--- src/rtl/arith_op_sequencer.sv ---
// Operand-entry and launch controller for the float/fixed add/mul units.
// Captures A then B from the switches on button rises, pulses start, and holds the result.
module arith_op_sequencer #(
  parameter int W           = 16,
  parameter int TIMEOUT_CYC = 1024
) (
  input  logic           clk,
  input  logic           rst,
  input  logic [W-1:0]   sw,
  input  logic [3:0]     btn,
  output logic [W-1:0]   op_a,
  output logic [W-1:0]   op_b,
  output logic [3:0]     unit_start,
  input  logic [3:0]     unit_done,
  input  logic [4*W-1:0] unit_res,
  output logic [W-1:0]   leds,
  output logic [W-1:0]   disp_val,
  output logic [1:0]     op_sel,
  output logic           busy,
  output logic           err
);

  localparam int CW = $clog2(TIMEOUT_CYC);
  localparam logic [CW-1:0] CNT_LAST = CW'(TIMEOUT_CYC - 1);

  typedef enum logic [1:0] {S_IDLE, S_WAIT_B, S_RUN, S_SHOW} state_t;

  state_t          state, state_n;
  logic [W-1:0]    result, result_n;
  logic [W-1:0]    op_a_n, op_b_n;
  logic [1:0]      op_sel_n;
  logic [3:0]      start_n;
  logic            err_n;
  logic [CW-1:0]   cnt, cnt_n;
  logic [3:0]      btn_prev;
  logic [3:0]      rise;
  logic            any_rise;
  logic [1:0]      win_idx;
  logic            sel_done;
  logic [W-1:0]    sel_res;

  assign rise     = btn & ~btn_prev;
  assign any_rise = |rise;
  assign sel_done = unit_done[op_sel];
  assign sel_res  = unit_res[op_sel*W +: W];

  // Simultaneous rises resolve to the lowest button index.
  always_comb begin
    win_idx = 2'd0;
    if (rise[0])      win_idx = 2'd0;
    else if (rise[1]) win_idx = 2'd1;
    else if (rise[2]) win_idx = 2'd2;
    else if (rise[3]) win_idx = 2'd3;
  end

  always_comb begin
    state_n  = state;
    op_a_n   = op_a;
    op_b_n   = op_b;
    result_n = result;
    op_sel_n = op_sel;
    start_n  = 4'b0000;
    err_n    = err;
    cnt_n    = cnt;
    case (state)
      S_IDLE, S_SHOW: begin
        if (any_rise) begin
          op_a_n   = sw;
          op_sel_n = win_idx;
          err_n    = 1'b0;
          state_n  = S_WAIT_B;
        end
      end
      S_WAIT_B: begin
        if (rise[op_sel]) begin
          op_b_n  = sw;
          start_n = 4'b0001 << op_sel;
          cnt_n   = '0;
          state_n = S_RUN;
        end else if (any_rise) begin
          op_sel_n = win_idx;
        end
      end
      S_RUN: begin
        // A done arriving on the final count still counts as success.
        if (sel_done) begin
          result_n = sel_res;
          state_n  = S_SHOW;
        end else if (cnt == CNT_LAST) begin
          result_n = '0;
          err_n    = 1'b1;
          state_n  = S_SHOW;
        end else begin
          cnt_n = cnt + CW'(1);
        end
      end
      default: state_n = S_IDLE;
    endcase
  end

  always_ff @(posedge clk or posedge rst) begin
    if (rst) begin
      state      <= S_IDLE;
      op_a       <= '0;
      op_b       <= '0;
      result     <= '0;
      op_sel     <= 2'd0;
      unit_start <= 4'b0000;
      err        <= 1'b0;
      cnt        <= '0;
      btn_prev   <= 4'b1111;
    end else begin
      state      <= state_n;
      op_a       <= op_a_n;
      op_b       <= op_b_n;
      result     <= result_n;
      op_sel     <= op_sel_n;
      unit_start <= start_n;
      err        <= err_n;
      cnt        <= cnt_n;
      btn_prev   <= btn;
    end
  end

  assign busy     = (state == S_RUN);
  assign leds     = (state == S_IDLE || state == S_WAIT_B) ? sw : result;
  assign disp_val = (state == S_IDLE)   ? sw   :
                    (state == S_WAIT_B) ? op_a : result;

endmodule

--- config.mk ---
export PLATFORM = ihp-sg13g2
export DESIGN_NAME = arith_op_sequencer
export DESIGN_NICKNAME = d
export VERILOG_FILES = /design/src/rtl/arith_op_sequencer.sv
export SDC_FILE = /design/constraint.sdc
export NUM_CORES = 1
export LEC_CHECK = 0
export BUFFER_PORTS_ARGS = -buffer_cell sg13g2_buf_1
export CAP_MARGIN = 20
export CORE_ASPECT_RATIO = 2
export CORE_MARGIN = 25
export CORE_UTILIZATION = 51
export CTS_CLUSTER_SIZE = 7
export DETAILED_ROUTE_END_ITERATION = 16
export HOLD_SLACK_MARGIN = 0.08
export PLACE_DENSITY = 0.82
export SYNTH_ARGS = -nofsm -noshare
export SYNTH_HDL_FRONTEND = slang
export SYNTH_SLANG_ARGS = --single-unit
--- constraint.sdc ---
create_clock -name clk -period 2 [get_ports clk]
set_input_delay 0.4 -clock clk [delete_from_list [all_inputs] [get_ports clk]]
set_output_delay 0.4 -clock clk [all_outputs]
set_load 0.02 [all_outputs]
==> results of run 1 <==
-- critical path: stages (launching register included) --
cell and delay [ps]:
dfrbpq_1 260, buf_1 190, buf_2 160, buf_1 160
nand2_1 120, o21ai_1 80, buf_1 160
-- power by group --
group / internal, mW / switching, mW
combinational: 0.963 / 1.31
sequential: 2.64 / 0.240
clock: 1.21 / 0.472
-- layer usage --
layer   share of wire, %  global-route usage (%)  wire length [um]  vias up
Metal1                 -                       -                 -     1854
Metal2                53                   22.27              9437     1588
Metal3                42                   12.27              7602      118
Metal4               4.8                  0.6558               864        0
Metal5                 0                       0                 0        -
-- state kept, by name, summed over array words and instances (netlist names) --
name        count
op_a           16
op_b           16
result         16
cnt            10
btn_prev        4
unit_start      4
op_sel          2
state           2
err             1
-- cell type report --
cell class	count	area share [%]
clock buffer	17	8.338
clock inverter	9	0.5451
inverter	50	3.089
multi-input combinational	246	32.42
sequential	71	38.70
timing repair buffer	208	16.90
-- final timing paths --
kind,startpoint,end,slack (ps),depth (start not counted)
max,state[1],disp_val[2],170,6
min,btn[1],btn_prev[1],230,2
max reg2reg,op_sel[1],result[2],510,6
min reg2reg,op_b[2],op_b[2],280,2
max in group asynchronous,rst,cnt[8],1070,4
min in group asynchronous,rst,op_a[14],460,2
-- kinds of logic after synthesis --
family,after synthesis
and+or+nand+nor,100
muxes,36
AOI/OAI and AO/OA,110
DFF,71
buffers and inverters,78
-- cells in the final DEF (no fill, tap or decap), types with 5 or more instances in the layout --
master and count:
buf_2 5, or3_2 5, buf_1 203, nand3_1 7, a21oi_1 17, a21o_1 5, mux4_1 16, o21ai_1 62
dfrbpq_1 71, nor2_1 21, a22oi_1 26, buf_16 16, nand2_1 42, mux2_1 20, inv_1 58
-- per-stage QoR --
step | cells | utilization (%) | worst slack, ps | cell area [sq um]
2_1_floorplan | 395 | - | 154.4 | 7042
3_3_place_gp | 575 | 61.02 | 465.8 | 8188
3_5_place_dp | 575 | 61.02 | 427.3 | 8188
4_1_cts | 601 | 66.97 | 167.4 | 8987
5_1_grt | 601 | 66.97 | 65.78 | 8987
6_report | 601 | 66.97 | 169.0 | 8987
==> metrics, run 1 <==
root buffer cell=buf_8; Core ar.=13420 sq um; syn_nets=485; Site Rows=between 40 and 50; Slew Limit Fails=0; htree depth=4; number of global-route vias before repair=3528; cell with the most instances after synthesis=dfrbpq_1; largest net degree at the start of global routing=17; post-CTS setup buffers=0; Detail Route Antenna Nets=0; starting density of the core=between 50% and 60%; GR Util All Layers=roughly 8.5%; IO buf count=161; chip height=216.2 um; max_slew headroom=81.55%; CTS Sinks=71; layout overhead on the synthesized area=27.62%; sequential share of the synthesized area=49.40%; RSZ-0062 raised after global routing=no; Compound-Gate Fraction of Synth Area=15.09%; Post-CTS Hold Fix Bufs=0; Skew-Pair Late Insertion Delay=290 ps; Setup Viol. Count Final=0; CTS resizes=0; post-synthesis mux area share=approximately 14%; Post-synth top cells=dfrbpq_1, o21ai_1, inv_1; Crit path required time=1600 ps; Via-to-Cell Ratio=5.923; outcome=finished, violations left; Worst EP arrival=about 1400 ps; gp weighted congestion=0.6351; Netlist cell types=29; setup TNS=0 ps; CP startpoint kind=register; YS warnings=1; Filler cells=approximately 630; Post-Synthesis Cell Area=7042 sq um; Hold Violations, Final=0; First-pass DRT Iterations=4; Routed WL=around 18 mm; period utilization=91.55%; max_cap viols=0; CTS Buf Count=17; Slew @ Worst Pin=between 400 and 500 ps; crit end category=primary output; total power=6.837 mW; grt ovf=0; multi-input combinational cell area=2914 sq um; max-fanout violation count=1; XOR/XNOR Fraction of Synth Area=0%; worst hold slack=between 200 and 250 ps; Max VDD drop=between 0.01 and 0.015 V; largest family of logic cells by synthesized area=compound AO/OA/AOI/OAI gates; first-pass GRT wire length=26.44 mm; Leak=342.8 nW; CP Max Fanout=8; register bit total from synthesis=71; DIE WIDTH=133.1 um; clock transition at the registers of the reported paths=30 ps; dpl hpwl=15.36 mm; Top-Level Pins=162; DRC errors left=0; Reg area=3478 sq um; Fmax=0.5461 GHz; post-synth top area share=49.40%; nets=684; # diodes=0; CTS tree=done; Tapcells=0; failing checks=max-fanout violations; min cycle time layout=1831 ps; skew final=about 7.3 ps; Synth Flop Type=dfrbpq_1; power density over cell area=760.7 nW/um^2; DRT iter0 DRCs=roughly 260; initial antenna violation count=0; synthesized area per cell=about 18 sq um; Synth area leader=dfrbpq_1; dominant cells by area after synthesis=dfrbpq_1, mux4_1, o21ai_1; Gate Count Post-Synth=a little under 400; hold crit path type=in2reg; wire length per cell=between 20 and 30 um; die area=28770 sq um; Crit Path Class=reg2out; fraction of layout cells with a size suffix above 1=around 5.7%; area share of and/or/nand/nor cells after synthesis=12.47%; vias=3560; worst-case clock buffer depth=2
No activity file was read; power rests on OpenSTA's default activity.
==> run 2: changes to the inputs <==
CORE_UTILIZATION = 37   (was 51)
CTS_BUF_LIST = sg13g2_buf_8   (was not set)
PLACE_DENSITY = not set   (was 0.82)
SLEW_MARGIN = 5   (was not set)
==> run 2 against run 1 <==
Net effect:
- the flow still finishes with violations (max-fanout violations)
- worst setup slack improved by 150 ps
- design area down 3.3%
- routed wire length is 0.32% lower
- clock-buffer cell count stayed put
- via count down 0.37%
- maximum frequency increased by 8.7%
- power shrank 9.9%
- core utilization decreased by 20 points
- sequential share of layout area increased by 1.3 points
- largest cell class unchanged
- highest routed layer unchanged
==> metrics, run 2 (synthesized netlist as in run 1, its figures left out) <==
outcome=finished, violations left; failing checks=max-fanout violations; internal power=4.241 mW; Leak=667.6 nW; RSZ-0062 raised after global routing=no; Tapcells=0; gp weighted congestion=approximately 0.60; Setup Viol. Count Final=0; Detail Route Antenna Nets=0; DIE WIDTH=~150 um; root buffer cell=buf_8; cells along the critical path=buf_1 > buf_1 > buf_1 > o21ai_1 > buf_1; Post-CTS Hold Fix Bufs=0; htree depth=4; CP startpoint kind=register; Post-Place Setup Slack=371.0 ps; Crit Path Class=reg2out; fraction of layout cells with a size suffix above 1=5.941%; Metal4 WL=732 um; clock transition at the registers of the reported paths=30 ps; worst setup margin=314.9 ps; period utilization=84.25%; Metal2 wire length=9.043 mm; Filler cells=between 1000 and 1500; vias=3547; Flop pwr share=roughly 47%; Metal3 wire length=8.070 mm; Worst EP arrival=1290 ps; crit end category=primary output; CP Max Fanout=8; hold crit path type=reg2reg; Skew-Pair Late Insertion Delay=220 ps; CTS Sinks=between 70 and 80; chip height=245.1 um; initial antenna violation count=0; Crit path required time=around 1600 ps; max-fanout violation count=1; Clk pwr share=16.5%; power density over cell area=708.4 nW/um^2; die area=between 30000 and 40000 sq um; Top-Level Pins=approximately 160; layout overhead on the synthesized area=23.45%; DRC errors left=0; max_slew headroom=84.14%; Hold Violations, Final=0; Net Switching=1.917 mW; starting density of the core=37.67%; max_cap viols=0; commonest non-fill, non-tap cell in the layout=buf_1; DRT iter0 DRCs=176; grt ovf=0; CTS tree=done; wire length per cell=roughly 30 um; Slew Limit Fails=0; post-CTS setup buffers=0; CP dominant cell by count=buf_1; slowest cell delay on critical path=~250 ps; CTS resizes=0; GR Util All Layers=6.727%; IO buf count=161; dpl hpwl=15.40 mm; first-pass GRT wire length=26.21 mm; largest net degree at the start of global routing=17; setup TNS=0 ps; Fmax=0.5935 GHz; min cycle time layout=1685 ps; slowest CP cell=dfrbpq_1; skew final=5.515 ps; Final Util=~47%; critical path buffer and inverter count=4; # diodes=0; biggest regs=op_a: 16 flops, op_b: 16 flops, result: 16 flops; combinational share of power=36.8%; nets=689; total power=6.158 mW; number of global-route vias before repair=3606; Top delay family on crit path=buffers and inverters; Site Rows=51; worst-case clock buffer depth=2; CTS Buf Count=17; Routed WL=17.85 mm; Slew @ Worst Pin=397.6 ps; Via-to-Cell Ratio=5.853; commonest non-fill, non-tap cells in the layout=buf_1, dfrbpq_1, o21ai_1, inv_1, nand2_1; sw frac=a little under a third; First-pass DRT Iterations=4; Core ar.=approximately 19000 sq um; Max VDD drop=between 0.005 and 0.006 V; worst hold slack=around 280 ps
run 2: cell count changes in the layout (fill, tap and decap cells not counted), sizes merged:
cell	previous run	this run
buf	225	230
run 2: final timing paths:
kind,to,from,cells past startpoint,slack (ps)
max reg2reg,op_b[1],op_sel[1],7,460
min reg2reg,op_b[2],op_b[2],2,280
max in group asynchronous,op_a[1],rst,5,980
max,disp_val[0],state[1],5,310
min,op_b[2],op_b[2],2,280
min in group asynchronous,op_b[6],rst,2,550
run 2: worst register-to-register path, stage by stage (launching register included):
cell      delay [ps]
dfrbpq_1         270
buf_1            190
o21ai_1          100
a22oi_1          300
buf_2            230
buf_1            190
nand2_1           80
o21ai_1           50
run 2: layer usage:
metal / vias to the layer above / share of wire, % / GRT usage [%]
Metal1: 1863 / - / -
Metal2: 1582 / 51 / 16.78
Metal3: 102 / 45 / 10.53
Metal4: 0 / 4.1 / 0.2489
Metal5: - / 0 / 0
run 2: power by group through the flow:
stage	Combinational (mW)	Clock [mW]	Sequential [mW]
6_report	2.27	1.02	2.87
5_1_grt	2.46	1.11	2.93
4_1_cts	2.30	1.04	2.88
3_5_place_dp	2.29	0	2.90
3_3_place_gp	2.27	0	2.89
2_1_floorplan	1.49	0	3.00
run 2: per-stage QoR:
step | area (sq um) | instances
6_report | 8693 | 606
5_1_grt | 8693 | 606
4_1_cts | 8693 | 606
3_5_place_dp | 8243 | 580
3_3_place_gp | 8243 | 580
2_1_floorplan | 7042 | 395
run 2: layout make-up:
type	count	area (sq um)	share of cell area [%]
Clock buffer	17	401.0	4.613
Clock inverter	9	48.99	0.5636
Inverter	50	277.6	3.193
Multi-Input combinational cell	246	2914	33.52
Sequential cell	71	3478	40.01
Timing Repair Buffer	213	1573	18.10
==> run 3: changes to the inputs <==
clock period = 1.7 ns   (was 2 ns; I/O delays follow)
==> run 3 against run 2 <==
Net effect:
- worst setup slack got worse by 200 ps
- via count about the same
- clock-buffer cell count stayed put
- routed wire length increased by 1.3%
- the run still ends with max-fanout violations unresolved
==> metrics, run 3 (synthesized netlist as in run 1, its figures left out) <==
clock transition at the registers of the reported paths=~30 ps; CTS tree=done; fraction of layout cells with a size suffix above 1=~6.9%; grt ovf=0; outcome=finished, violations left; Worst EP arrival=1250 ps; number of global-route vias before repair=3645; Site Rows=51; skew final=4.966 ps; DRC errors left=0; total power=between 7 and 8 mW; largest net degree at the start of global routing=17; starting density of the core=37.67%; period utilization=93.41%; initial antenna violation count=0; max-fanout violation count=1; Filler cells=1136; post-CTS setup buffers=0; setup TNS=0 ps; wire length per cell=around 30 um; dpl hpwl=around 16 mm; Crit Path Class=reg2out; IO buf count=161; Via-to-Cell Ratio=5.855; root buffer cell=buf_8; Reg2Reg Setup Slack=320 ps; min cycle time layout=1588 ps; Routed WL=18.09 mm; Slew Limit Fails=0; biggest regs=op_a: 16 flops, op_b: 16 flops, result: 16 flops; CP startpoint kind=register; chip height=245.1 um; Setup Viol. Count Final=0; slowest CP cell=dfrbpq_1; failing checks=max-fanout violations; RSZ-0062 raised after global routing=no; Detail Route Antenna Nets=0; CP Max Fanout=8; gp weighted congestion=0.6156; # diodes=0; Fmax=approximately 0.63 GHz; CTS Buf Count=17; Tapcells=0; CTS Sinks=between 70 and 80; Max VDD drop=0.006236 V; hold crit path type=in2reg; crit end category=primary output; GR Util All Layers=about 7%; Post-CTS Hold Fix Bufs=0; max_slew headroom=90.73%; DRT iter0 DRCs=226; Top-Level Pins=162; Top delay family on crit path=buffers and inverters; Hold Violations, Final=0; nets=689; die area=36160 sq um; First-pass DRT Iterations=4; commonest non-fill, non-tap cells in the layout=buf_1, dfrbpq_1, o21ai_1, inv_1, nand2_1; Leak=661.7 nW; htree depth=4; power density over cell area=around 840 nW/um^2; DIE WIDTH=147.6 um; max_cap viols=0; commonest non-fill, non-tap cell in the layout=buf_1; Slew @ Worst Pin=232.6 ps; first-pass GRT wire length=26.94 mm; critical path buffer and inverter count=4; Skew-Pair Late Insertion Delay=230 ps; vias=3548; slowest cell delay on critical path=280 ps; worst-case clock buffer depth=2; Core ar.=18690 sq um; cells along the critical path=buf_2 > buf_1 > buf_2 > o21ai_1 > buf_1; layout overhead on the synthesized area=23.81%; Crit path required time=1360 ps
-- run 3: power breakdown --
part	total (mW)	internal, mW	switching, mW
Sequential	3.39	3.11	0.281
Clock	1.20	0.742	0.458
Combinational	2.70	1.16	1.54
Total	7.29	5.01	2.28
-- run 3: final timing paths --
check,from,end,cells past startpoint
max in group asynchronous,rst,op_b[5],4
worst min register to register,op_b[13],op_b[13],2
worst max-delay path,state[1],disp_val[0],5
worst min-delay path,btn[1],btn_prev[1],2
worst max register to register,cnt[0],cnt[2],7
min in group asynchronous,rst,unit_start[0],2
-- run 3: through the flow --
step | area, sq um | worst slack (ps) | utilization [%] | hold WS, ps | cells
2_1_floorplan | 7044 | 536.0 | - | 276.4 | 395
3_3_place_gp | 8265 | 288.7 | 44.21 | 272.2 | 580
3_5_place_dp | 8265 | 264.0 | 44.21 | 276.5 | 580
4_1_cts | 8715 | 59.19 | 46.62 | 222.5 | 606
5_1_grt | 8718 | 1.122 | 46.64 | 221.3 | 606
6_report | 8718 | 112.1 | 46.64 | 237.3 | 606
-- run 3: area by class of cell --
class                           count  area [sq um]  share of cell area, %
Timing Repair Buffer              213          1597                  18.31
Clock buffer                       17         401.0                  4.599
Sequential cell                    71          3478                  39.90
Inverter                           50         279.4                  3.205
Clock inverter                      9         48.99                 0.5619
Multi-Input combinational cell    246          2914                  33.42
-- run 3: routing by layer --
| layer | GRT usage (%) | wire (um) |
|---|---|---|
| Metal2 | 17.21 | 9320 |
| Metal3 | 10.83 | 8275 |
| Metal4 | 0.2614 | 485 |
| Metal5 | 0 | 4 |
-- run 3: what timing repair did --
action,4_1_cts,5_1_grt
hold endpoints to repair,0,0
gates resized for setup,0,2
endpoints found under the setup margin,0,6
